[src/rtl/ctrl_pkg.sv]
// ctrl_pkg: shared encodings for the LEGv8 control sequencer (states, PS/FS, opcodes, conds, control-word layout).
package ctrl_pkg;
    typedef enum logic [2:0] {S_FETCH, S_EXEC, S_LDWB, S_HALT, S_ERR} state_t;
    typedef enum logic [1:0] {N_FETCH, N_LDWB, N_HALT, N_ERR} nxt_t;
    localparam logic [1:0] PS_HOLD = 2'b00, PS_INC = 2'b01, PS_LOAD = 2'b10;
    localparam logic [4:0] FS_AND = 5'b00000, FS_ORR = 5'b00100, FS_ADD = 5'b01000;
    localparam logic [4:0] FS_SUB = 5'b01001, FS_EOR = 5'b01100, FS_PASSB = 5'b10100;
    localparam logic [10:0] OP_ADD = 11'b10001011000, OP_SUB = 11'b11001011000;
    localparam logic [10:0] OP_AND = 11'b10001010000, OP_ORR = 11'b10101010000;
    localparam logic [10:0] OP_EOR = 11'b11001010000, OP_ADDS = 11'b10101011000;
    localparam logic [10:0] OP_SUBS = 11'b11101011000, OP_LDUR = 11'b11111000010;
    localparam logic [10:0] OP_STUR = 11'b11111000000, OP_BR = 11'b11010110000;
    localparam logic [9:0] OP_ADDI = 10'b1001000100, OP_SUBI = 10'b1101000100;
    localparam logic [7:0] OP_CBZ = 8'b10110100, OP_CBNZ = 8'b10110101, OP_BCOND = 8'b01010100;
    localparam logic [5:0] OP_B = 6'b000101;
    localparam logic [3:0] C_EQ = 4'h0, C_NE = 4'h1, C_HS = 4'h2, C_LO = 4'h3, C_MI = 4'h4;
    localparam logic [3:0] C_PL = 4'h5, C_VS = 4'h6, C_VC = 4'h7, C_HI = 4'h8, C_LS = 4'h9;
    localparam logic [3:0] C_GE = 4'hA, C_LT = 4'hB, C_GT = 4'hC, C_LE = 4'hD;
    localparam int CW_PS = 30, CW_DA = 25, CW_SA = 20, CW_SB = 15, CW_FS = 10;
    localparam int CW_REGW = 9, CW_RAMW = 8, CW_EN_MEM = 7, CW_EN_ALU = 6, CW_EN_B = 5;
    localparam int CW_EN_PC = 4, CW_SELB = 3, CW_PCSEL = 2, CW_SL = 1;

    // f is {V,C,N,Z}; 1110 and 1111 both mean always
    function automatic logic cond_met(input logic [3:0] c, input logic [3:0] f);
        logic v, cf, n, z;
        {v, cf, n, z} = f;
        case (c)
            C_EQ: return z;
            C_NE: return !z;
            C_HS: return cf;
            C_LO: return !cf;
            C_MI: return n;
            C_PL: return !n;
            C_VS: return v;
            C_VC: return !v;
            C_HI: return cf && !z;
            C_LS: return !(cf && !z);
            C_GE: return n == v;
            C_LT: return n != v;
            C_GT: return !z && (n == v);
            C_LE: return !(!z && (n == v));
            default: return 1'b1;
        endcase
    endfunction
endpackage

[src/rtl/ctrl_decoder.sv]
// ctrl_decoder: combinational decode of IR into control word, K and next-state class.
// CTRL_BCOND_EN adds ADDS/SUBS (flag-setting) and B.cond; otherwise they decode as illegal.
module ctrl_decoder
    import ctrl_pkg::*;
(
    input  logic [31:0] ir,
    input  logic [2:0]  state,
    input  logic [3:0]  flags,
    input  logic [3:0]  status,
    output logic [31:0] cw,
    output logic [63:0] k,
    output logic [1:0]  nxt
);
    logic [10:0] op11;
    logic [4:0] rd, rn, rm, r_fs;
    logic [63:0] k_mem, k_cb, k_b;
    logic is_flagset, is_bcond, is_r, is_imm, unused;
    assign op11 = ir[31:21];
    assign rd = ir[4:0];
    assign rn = ir[9:5];
    assign rm = ir[20:16];
    assign k_mem = {{55{ir[20]}}, ir[20:12]};
    assign k_cb = {{45{ir[23]}}, ir[23:5]};
    assign k_b = {{38{ir[25]}}, ir[25:0]};
`ifdef CTRL_BCOND_EN
    assign is_flagset = op11 == OP_ADDS || op11 == OP_SUBS;
    assign is_bcond = ir[31:24] == OP_BCOND;
    assign unused = ^status[3:1];
`else
    assign is_flagset = 1'b0;
    assign is_bcond = 1'b0;
    assign unused = ^{flags, status[3:1]};
`endif
    assign is_r = op11 == OP_ADD || op11 == OP_SUB || op11 == OP_AND || op11 == OP_ORR
                  || op11 == OP_EOR || is_flagset;
    assign is_imm = ir[31:22] == OP_ADDI || ir[31:22] == OP_SUBI;
    assign r_fs = (op11 == OP_SUB || op11 == OP_SUBS) ? FS_SUB : op11 == OP_AND ? FS_AND :
                  op11 == OP_ORR ? FS_ORR : op11 == OP_EOR ? FS_EOR : FS_ADD;
    always_comb begin
        cw = '0;
        k = '0;
        nxt = N_FETCH;
        cw[CW_EN_PC] = state == S_EXEC || state == S_LDWB;
        if (state == S_LDWB) begin
            cw[CW_FS +: 5] = FS_ADD;
            cw[CW_SA +: 5] = rn;
            cw[CW_SELB] = 1'b1;
            k = k_mem;
            cw[CW_EN_MEM] = 1'b1;
            cw[CW_REGW] = 1'b1;
            cw[CW_DA +: 5] = rd;
            cw[CW_PS +: 2] = PS_INC;
        end else if (state == S_EXEC) begin
            if (ir == 32'h0) nxt = N_HALT;
            else if (is_r || is_imm) begin
                cw[CW_DA +: 5] = rd;
                cw[CW_SA +: 5] = rn;
                cw[CW_SB +: 5] = rm;
                cw[CW_FS +: 5] = is_imm ? (ir[30] ? FS_SUB : FS_ADD) : r_fs;
                cw[CW_EN_ALU] = 1'b1;
                cw[CW_EN_B] = 1'b1;
                cw[CW_REGW] = 1'b1;
                cw[CW_SELB] = is_imm;
                cw[CW_SL] = is_flagset;
                cw[CW_PS +: 2] = PS_INC;
                k = is_imm ? {52'b0, ir[21:10]} : 64'b0;
            end else if (op11 == OP_LDUR || op11 == OP_STUR) begin
                cw[CW_FS +: 5] = FS_ADD;
                cw[CW_SA +: 5] = rn;
                cw[CW_SELB] = 1'b1;
                k = k_mem;
                cw[CW_EN_ALU] = op11 == OP_LDUR;
                cw[CW_SB +: 5] = op11 == OP_STUR ? rd : 5'd0;
                cw[CW_EN_B] = op11 == OP_STUR;
                cw[CW_RAMW] = op11 == OP_STUR;
                cw[CW_PS +: 2] = op11 == OP_STUR ? PS_INC : PS_HOLD;
                nxt = op11 == OP_LDUR ? N_LDWB : N_FETCH;
            end else if (ir[31:26] == OP_B) begin
                k = k_b;
                cw[CW_PS +: 2] = PS_LOAD;
            end else if (ir[31:24] == OP_CBZ || ir[31:24] == OP_CBNZ) begin
                cw[CW_SB +: 5] = rd;
                cw[CW_FS +: 5] = FS_PASSB;
                cw[CW_EN_B] = 1'b1;
                k = k_cb;
                // bit 24 distinguishes CBNZ, inverting the sense of Z
                cw[CW_PS +: 2] = (status[0] ^ ir[24]) ? PS_LOAD : PS_INC;
            end else if (is_bcond) begin
                k = k_cb;
                cw[CW_PS +: 2] = cond_met(ir[3:0], flags) ? PS_LOAD : PS_INC;
            end else if (op11 == OP_BR) begin
                cw[CW_SA +: 5] = rn;
                cw[CW_PCSEL] = 1'b1;
                cw[CW_PS +: 2] = PS_LOAD;
            end else nxt = N_ERR;
        end
        cw[CW_REGW] = cw[CW_REGW] && cw[CW_DA +: 5] != 5'd31;
    end
endmodule

[src/rtl/ctrl_sequencer.sv]
// ctrl_sequencer: multi-cycle LEGv8 control unit holding state, IR, sticky status and the optional
// flag latch (present only with CTRL_BCOND_EN).
module ctrl_sequencer
    import ctrl_pkg::*;
(
    input  logic        clock,
    input  logic        reset,
    input  logic        run,
    input  logic [31:0] instruction,
    input  logic [3:0]  status,
    output logic [31:0] controlWord,
    output logic [63:0] k,
    output logic        halted,
    output logic        illegal
);
    state_t state, next;
    logic [31:0] ir;
    logic [3:0] flags;
    logic [1:0] nxt;
    ctrl_decoder u_dec (
        .ir(ir), .state(state), .flags(flags), .status(status),
        .cw(controlWord), .k(k), .nxt(nxt)
    );
    assign next = state == S_FETCH ? (run ? S_EXEC : S_FETCH) :
                  state == S_LDWB ? S_FETCH :
                  state != S_EXEC ? state :
                  nxt == N_LDWB ? S_LDWB : nxt == N_HALT ? S_HALT : nxt == N_ERR ? S_ERR : S_FETCH;
    always_ff @(posedge clock) begin
        if (reset) begin
            state <= S_FETCH;
            ir <= '0;
            halted <= 1'b0;
            illegal <= 1'b0;
        end else begin
            state <= next;
            if (state == S_FETCH && run) ir <= instruction;
            halted <= halted || next == S_HALT;
            illegal <= illegal || next == S_ERR;
        end
    end
`ifdef CTRL_BCOND_EN
    always_ff @(posedge clock) begin
        if (reset) flags <= '0;
        else if (state == S_EXEC && controlWord[CW_SL]) flags <= status;
    end
`else
    assign flags = 4'b0;
`endif
endmodule
[config.mk]
export PLATFORM = ihp-sg13g2
export DESIGN_NAME = ctrl_sequencer
export DESIGN_NICKNAME = d
export VERILOG_FILES = /design/src/rtl/ctrl_pkg.sv /design/src/rtl/ctrl_decoder.sv /design/src/rtl/ctrl_sequencer.sv
export SDC_FILE = /design/constraint.sdc
export NUM_CORES = 1
export LEC_CHECK = 0
export BUFFER_PORTS_ARGS = -buffer_cell sg13g2_buf_2
export CORE_MARGIN = 20
export CORE_UTILIZATION = 50
export CTS_CLUSTER_SIZE = 5
export DETAILED_ROUTE_END_ITERATION = 10
export HOLD_SLACK_MARGIN = 0.06
export PLACE_DENSITY = 0.92
export SETUP_SLACK_MARGIN = 0.4
export SKIP_CTS_REPAIR_TIMING = 1
export SLEW_MARGIN = 25
export SYNTH_ARGS = -nofsm -noshare
export SYNTH_HDL_FRONTEND = slang
export SYNTH_SLANG_ARGS = --single-unit
export TNS_END_PERCENT = 5
[constraint.sdc]
create_clock -name clock -period 2.8 [get_ports clock]
set_clock_uncertainty 0.2 [all_clocks]
set_input_delay 0.42 -clock clock [delete_from_list [all_inputs] [get_ports clock]]
set_output_delay 0.42 -clock clock [all_outputs]
set_load 0.02 [all_outputs]
==> results of run 1 <==
cells in the mapped netlist, types with 2 or more instances:
library cell	count
nand2_1	99
buf_1	58
a21oi_1	44
dfrbpq_1	37
a22oi_1	20
inv_1	15
nand3_1	13
and2_1	12
o21ai_1	11
a21o_1	10
nor2_1	8
nor3_1	8
a221oi_1	6
nand2b_1	6
nor4_1	6
and4_1	4
buf_2	4
nand4_1	4
or2_1	4
and3_1	3
nand3b_1	3
nor2b_1	3
nor2b_2	3
nor4_2	3
or4_1	3
buf_4	2
xor2_1	2
flip-flops by register name, indices dropped and copies added (netlist names):
signal   cells
ir          32
state        3
halted       1
illegal      1
through the flow:
stage               cell area, um2  hold WS, ns  std cells
floorplan                     5260        0.106        435
global placement              6240       0.0805        533
detailed placement            6240       0.0821        533
CTS                           6380        0.106        545
global route                  6610        0.125        566
finish                        6610        0.108        566
cell type report:
type	count	area [um2]
fillers	465	2780
tie cells	40	290
clock inverters	3	16.3
repair buffers	183	1650
flip-flops and latches	37	1820
multi-input cells	279	2610
inverters	15	81.6
clock buffers	9	131
final timing paths:
path / startpoint / to / slack [ns] / cells past startpoint
max: ir[24] / k[10] / 0.45 / 9
min: halted / halted / 0.11 / 2
min reg2reg: halted / halted / 0.11 / 2
max reg2reg: state[1] / illegal / 1.10 / 7
critical path: cells and delay by family, from the launching register on:
family | cells | cell delay, ns
simple gates | 5 | 0.74
buf+inv | 3 | 0.49
flops | 1 | 0.21
compound gates | 1 | 0.06
where the power goes:
| part | internal, mW | switching, mW |
|---|---|---|
| combinational | 0.0624 | 0.0990 |
| clock | 0.121 | 0.128 |
| sequential | 0.765 | 0.0369 |
logic make-up after synthesis:
family | count (synthesis)
simple gates | 185
compound gates | 91
buf+inv | 79
flops | 37
xor+xnor | 3
other cells | 2
layer usage:
metal | global-route usage | vias up | part of all wire
Metal1 | - | 1642 | -
Metal2 | 0.278 | 1552 | 0.52
Metal3 | 0.138 | 229 | 0.38
Metal4 | 0.00167 | 6 | 0.095
Metal5 | 0 | - | 0.0013
==> flow_summary.json, run 1 <==
{
  "fmax_mhz": 425,
  "post-route-period-util": 0.839,
  "core_um2": 9390,
  "power.leakage_nw": 215,
  "drt-total-wl_um": 15300,
  "cts.path.max_buffers": 2,
  "cpMaxStageDelayCell": "dfrbpq_1",
  "synthXorXnorAreaFrac": 0.00873,
  "synth_flop_cell": "dfrbpq_1",
  "clk_pin_slew_worst_paths_ns": 0.04,
  "via_per_inst": 6.06,
  "num_vias": 3429,
  "final_cell_mix": "131 x buf_2, 99 x nand2_1, 46 x buf_1",
  "status": "completed",
  "finalWeightedCongestion": 0.568,
  "drv_fanout": 0,
  "cp.arrival_ns": 1.73,
  "setup_violations": 0,
  "yosys.area.top_type_share": 0.363,
  "synth_area_leader_cell": "dfrbpq_1",
  "synth_compound_area_frac": 0.186,
  "cts-htree-levels": 3,
  "ios": 137,
  "rsz0062_at_grt": "true",
  "die_area_um2": 19600,
  "netlist_area_um2": 4990,
  "synth-seq-area-share": 0.363,
  "finalHoldViolCount": 0,
  "maxCapViolations": 0,
  "metal2Wirelength_um": 8020,
  "muxShareOfSynthArea": 0,
  "drt-initial-drc-count": 321,
  "wl_metal4_um": 1450,
  "powerDensity_nw_per_um2": 184,
  "setup_slack_ns": 0.450,
  "path_cells": "buf_1 -> nand2b_1 -> nor4_2 -> buf_2 -> nor2b_2 -> or2_1 -> nand2_1 -> o21ai_1 -> buf_2",
  "relSlewSlack": 0.881,
  "worstSetupPathType": "reg -> out",
  "crit_path_end_kind": "primary output",
  "cts_tree": "built",
  "critPathMaxFanout": 8,
  "yosys_warnings": 1,
  "avgSynthCellArea_um2": 12.6,
  "cts.sinks": 37,
  "tns_ns": 0,
  "dr_wl_metal3_um": 5800,
  "tightest_slew_ns": 0.297,
  "drtPass1Iterations": 4,
  "preCtsSetupSlack_ns": 0.340,
  "grt_use_total": 0.100,
  "yosys-top-cells-area": "dfrbpq_1 36%, nand2_1 14%, buf_1 8.4%",
  "insertion_delay_ns": 0.23,
  "die_h_um": 140,
  "synth_cells": 397,
  "final_util": 0.704,
  "final_common_cell": "buf_2",
  "drv_slew": 0,
  "drive_above_1_share": 0.293,
  "synth_comb_area_leader": "simple AND/OR/NAND/NOR gates",
  "required_ns": 2.18,
  "route.detailed.drc": 0,
  "timing.critical_path.mode_cell": "buf_2",
  "grt_pass1_wl_um": 21700,
  "crit_path_start_kind": "register",
  "synth_seq_cells": 37,
  "place_hpwl_um": 12200,
  "tapCellCount": 0,
  "cts_buffers": 9,
  "antennaDiodeCount": 0,
  "num_rows": 25,
  "start_util": 0.531,
  "wl_per_cell_um": 27.0,
  "ant_nets": 0,
  "hold_path.class": "reg -> reg",
  "grt_max_degree": 9,
  "die_x_um": 140,
  "antenna_found_initial": 0,
  "grt_pass1_vias": 3029,
  "synth.distinct_cells": 33,
  "total_power_mw": 1.21,
  "root_buffer": "buf_4",
  "yosys.area_share.simple": 0.325,
  "slowest_delay_ns": 0.21,
  "overflow": 0,
  "irDropWorstVdd_uv": 2690,
  "synthToLayoutAreaGrowth_pct": 32.6,
  "nets": 604,
  "port_buffers": 130,
  "period_minus_slack_ns": 2.35
}
Note: power is estimated with default switching activity, not from simulation.
==> run 2: changes to the inputs <==
CORE_UTILIZATION = 45   (was 50)
PLACE_DENSITY = 0.87   (was 0.92)
clock period = 2.05 ns   (was 2.8 ns; I/O delays follow)
==> run 2 against run 1 <==
- the flow now finishes with violations (setup timing)
- utilization rose by 1.2 points
- sequential cell count did not move
- sequential share of layout area decreased by 3.8 points
- first-iteration DRC count down 8.1%
- power grew 43%
- critical path type unchanged
==> flow_summary.json, run 2 (synthesis results as in run 1) <==
{
  "status": "finished with violations",
  "violations": "setup timing",
  "post-route-period-util": 1.06,
  "ant_nets": 0,
  "port_buffers": 130,
  "grt_pass1_vias": 3126,
  "drive_above_1_share": 0.313,
  "largest_register_ff_count": 32,
  "seq_area_um2": 1820,
  "place_area_um2": 6400,
  "die_area_um2": 21100,
  "cts_buffers": 9,
  "clk_pin_slew_worst_paths_ns": 0.04,
  "intPower_mw": 1.36,
  "die_h_um": 145,
  "overflow": 0,
  "crit_path_start_kind": "register",
  "root_buffer": "buf_4",
  "route.detailed.drc": 0,
  "hold_path.class": "in -> reg",
  "drv_fanout": 0,
  "num_rows": 27,
  "final_common_cell": "buf_2",
  "p_comb_frac": 0.158,
  "grt_max_degree": 9,
  "relSlewSlack": 0.912,
  "synthToLayoutAreaGrowth_pct": 54.0,
  "setup_slack_ns": -0.122,
  "worstSetupPathType": "reg -> out",
  "tightest_slew_ns": 0.220,
  "start_util": 0.465,
  "die_x_um": 145,
  "drtPass1Iterations": 4,
  "drt-initial-drc-count": 295,
  "antennaDiodeCount": 0,
  "preCtsSetupSlack_ns": 0.0242,
  "switching_power_mw": 0.380,
  "cts_tree": "built",
  "cts-htree-levels": 3,
  "multi_input_area_um2": 2650,
  "swShare": 0.219,
  "maxCapViolations": 0,
  "num_vias": 3591,
  "crit_path_end_kind": "primary output",
  "drv_slew": 0,
  "regMostFlops": "ir",
  "fill_cells": 536,
  "pwr-share-seq": 0.627,
  "grt_pass1_wl_um": 21900,
  "drt-total-wl_um": 16400,
  "final_cell_mix": "133 x buf_2, 99 x nand2_1, 47 x buf_1",
  "irDropWorstVdd_uv": 6430,
  "setup_violations": 43,
  "largestRegisters": "ir: 32 flops, state: 3 flops",
  "place_hpwl_um": 12400,
  "cp.arrival_ns": 1.66,
  "finalWeightedCongestion": 0.573,
  "nets": 651,
  "power.leakage_nw": 251,
  "final_cell_area_um2": 7680,
  "clkPwrFrac": 0.214,
  "rsz0062_at_grt": "true",
  "cts.sinks": 37,
  "required_ns": 1.54,
  "tapCellCount": 0,
  "wl_per_cell_um": 26.5,
  "ios": 137,
  "insertion_delay_ns": 0.23,
  "antenna_found_initial": 0,
  "powerDensity_nw_per_um2": 226,
  "finalHoldViolCount": 0,
  "grt_use_total": 0.0927,
  "period_minus_slack_ns": 2.17,
  "fmax_mhz": 460,
  "core_um2": 10700,
  "cts.path.max_buffers": 2,
  "critPathMaxFanout": 8,
  "via_per_inst": 5.82
}
## run 2: cell count changes in the layout (fill, tap and decap cells not counted), moves of 2 or more
| cell | delta |
|---|---|
| dlygate4sd3_1 | +31 |
| buf_8 | +8 |
| buf_4 | +3 |
| buf_2 | +2 |
| or2_2 | +2 |
| buf_16 | +6 |
| or2_1 | -2 |
## run 2: power groups by stage
stage | Combinational (mW) | Sequential (mW) | Clock (mW)
2_1_floorplan | 0.138 | 1.09 | 0
3_3_place_gp | 0.209 | 1.10 | 0
3_5_place_dp | 0.216 | 1.10 | 0
4_1_cts | 0.217 | 1.09 | 0.383
5_1_grt | 0.298 | 1.09 | 0.415
6_report | 0.275 | 1.09 | 0.373
## run 2: worst paths after layout
path / startpoint / to / slack [ns] / cells after the start
worst min register to register: halted / halted / 0.10 / 2
worst min-delay path: instruction[28] / ir[28] / 0.06 / 3
worst max-delay path: ir[25] / k[38] / -0.12 / 12
worst max register to register: state[1] / illegal / 0.44 / 7
## run 2: final cells by class
| type | count | share of cell area |
|---|---|---|
| clock buffers | 13 | 0.0208 |
| multi-input cells | 279 | 0.345 |
| repair buffers | 230 | 0.346 |
| inverters | 15 | 0.0106 |
| clock inverters | 3 | 0.00213 |
| flip-flops and latches | 37 | 0.237 |
| tie cells | 40 | 0.0378 |
## run 2: per-stage QoR
| stage | hold WS, ns | instances | total power [mW] | utilization | setup TNS (ns) |
|---|---|---|---|---|---|
| 5_1_grt | 0.0634 | 617 | 1.81 | 0.716 | -8.18 |
| 4_1_cts | 0.0339 | 567 | 1.69 | 0.613 | -6.09 |
| 6_report | 0.0606 | 617 | 1.74 | 0.716 | -2.46 |
| 2_1_floorplan | 0.106 | 435 | 1.22 | - | 0 |
| 3_3_place_gp | 0.0745 | 551 | 1.31 | 0.596 | 0 |
| 3_5_place_dp | 0.0883 | 551 | 1.31 | 0.596 | 0 |
## run 2: per-layer routing
metal | up-vias | wire, um | global-route usage
Metal4 | 2 | 1140 | 0.00196
Metal3 | 211 | 6430 | 0.132
Metal2 | 1632 | 8800 | 0.252
Metal5 | - | 8 | 0
Metal1 | 1746 | - | -
## run 2: worst max-delay path: stages (launching register included)
cell	delay (ns)
dfrbpq_2	0.21
nand3b_1	0.14
or4_1	0.21
o21ai_1	0.17
nand2_2	0.09
o21ai_1	0.06
a21o_2	0.12
buf_8	0.08
buf_16	0.07
buf_16	0.06
buf_16	0.07
buf_16	0.08
buf_8	0.07
==> run 3: changes to the inputs <==
CORE_UTILIZATION = 46   (was 45)
CTS_BUF_LIST = sg13g2_buf_8   (was not set)
PLACE_DENSITY = 0.89   (was 0.87)
==> run 3 against run 2 <==
- the run still ends with setup timing unresolved
- non-clock buffer count fell by 40
- final area decreased by 6.5%
- die area fell by 1.6%
- sequential share of layout area grew 1.6 points
- critical path type unchanged
- sequential power barely moved
- cell count fell by 7.1%
- first-iteration DRC count down 16%
- wire length is 1.9% higher
- critical path depth shrank 1
==> flow_summary.json, run 3 (synthesis results as in run 1) <==
{
  "drt-initial-drc-count": 247,
  "required_ns": 1.54,
  "switching_power_mw": 0.404,
  "drive_above_1_share": 0.323,
  "antennaDiodeCount": 0,
  "core_um2": 10200,
  "period_minus_slack_ns": 2.18,
  "path_cells": "nand3b_1 -> or4_1 -> o21ai_1 -> nand2_2 -> o21ai_1 -> a21o_2 -> buf_8 -> buf_16 -> buf_16 -> buf_1 -> buf_2",
  "intPower_mw": 1.46,
  "ant_nets": 0,
  "drv_slew": 0,
  "irDropWorstVdd_uv": 13100,
  "insertion_delay_ns": 0.17,
  "ios": 137,
  "swShare": 0.216,
  "cts.sinks": 37,
  "grt_pass1_vias": 3206,
  "power.leakage_nw": 243,
  "cp.arrival_ns": 1.67,
  "die_area_um2": 20800,
  "critPathMaxFanout": 4,
  "relSlewSlack": 0.914,
  "post-route-period-util": 1.06,
  "final_cell_area_um2": 7180,
  "grt_max_degree": 9,
  "setup_violations": 36,
  "clkPwrFrac": 0.287,
  "cts_buffers": 9,
  "start_util": 0.489,
  "via_per_inst": 6.18,
  "antenna_found_initial": 0,
  "crit_path_start_kind": "register",
  "crit_path_end_kind": "primary output",
  "maxCapViolations": 0,
  "final_common_cell": "buf_2",
  "cts_tree": "built",
  "grt_use_total": 0.0968,
  "place_hpwl_um": 12500,
  "hold_path.class": "reg -> reg",
  "port_buffers": 130,
  "clk_pin_slew_worst_paths_ns": 0.03,
  "crit_buf_inv": 5,
  "setup_slack_ns": -0.131,
  "regMostFlops": "ir",
  "die_h_um": 144,
  "preCtsSetupSlack_ns": 0.0345,
  "cts-htree-levels": 3,
  "num_rows": 26,
  "largestRegisters": "ir: 32 flops, state: 3 flops",
  "drtPass1Iterations": 4,
  "root_buffer": "buf_8",
  "synthToLayoutAreaGrowth_pct": 44.0,
  "fmax_mhz": 459,
  "multi_input_area_um2": 2650,
  "critPathTopFamily": "simple AND/OR/NAND/NOR gates",
  "wl_per_cell_um": 29.1,
  "die_x_um": 144,
  "overflow": 0,
  "place_area_um2": 6380,
  "nets": 611,
  "total_power_mw": 1.87,
  "num_vias": 3543,
  "route.detailed.drc": 0,
  "p_comb_frac": 0.127,
  "worstSetupPathType": "reg -> out",
  "tightest_slew_ns": 0.217,
  "status": "finished with violations",
  "seq_area_um2": 1820,
  "tapCellCount": 0,
  "drv_fanout": 0,
  "pwr-share-seq": 0.586,
  "slowest_delay_ns": 0.27,
  "final_util": 0.705,
  "rsz0062_at_grt": "true",
  "grt_pass1_wl_um": 22600,
  "drt-total-wl_um": 16700,
  "powerDensity_nw_per_um2": 260,
  "cts.path.max_buffers": 2,
  "final_cell_mix": "124 x buf_2, 99 x nand2_1, 43 x a21oi_1",
  "finalHoldViolCount": 0,
  "finalWeightedCongestion": 0.582,
  "largest_register_ff_count": 32,
  "cpMaxStageDelayCell": "or4_1",
  "violations": "setup timing",
  "fill_cells": 510
}
run 3: power by group through the flow:
stage                     Sequential (mW)  Clock [mW]  Combinational (mW)
after floorplan                      1.09           0               0.138
after detailed placement             1.10           0               0.214
after global routing                 1.10       0.567               0.255
after CTS                            1.09       0.544               0.217
final                                1.10       0.535               0.237
after global placement               1.10           0               0.206
run 3: layout make-up:
| cell class | instances | share of cell area |
|---|---|---|
| Timing Repair Buffer | 190 | 0.294 |
| Multi-Input combinational cell | 279 | 0.370 |
| Clock buffer | 9 | 0.0296 |
| Inverter | 15 | 0.0114 |
| Sequential cell | 37 | 0.253 |
| Clock inverter | 3 | 0.00227 |
| Tie cell | 40 | 0.0404 |
run 3: worst paths after layout:
check                start  endpoint  slack [ns]  cells past startpoint
hold / removal      halted    halted        0.09                      2
setup reg to reg  state[1]   illegal        0.30                      8
hold reg to reg     halted    halted        0.09                      2
setup / recovery    ir[25]     k[59]       -0.13                     11
run 3: worst min-delay path: stages, from the launching register on:
cell      delay [ns]
dfrbpq_1        0.18
nand2_1         0.04
o21ai_1         0.04
run 3: metrics by stage:
stage | hold slack, ns | TNS [ns] | instances
final | 0.0882 | -2.94 | 573
after global routing | 0.101 | -6.23 | 573
after CTS | 0.0947 | -2.47 | 561
after detailed placement | 0.0886 | 0 | 549
after global placement | 0.0768 | 0 | 549
after floorplan | 0.106 | 0 | 435
run 3: layer usage:
| metal | up-vias | wire length [um] | GRT usage |
|---|---|---|---|
| Metal3 | 285 | 6410 | 0.140 |
| Metal2 | 1587 | 8480 | 0.254 |
| Metal5 | - | 64 | 0 |
| Metal1 | 1662 | - | - |
| Metal4 | 9 | 1730 | 0.00789 |
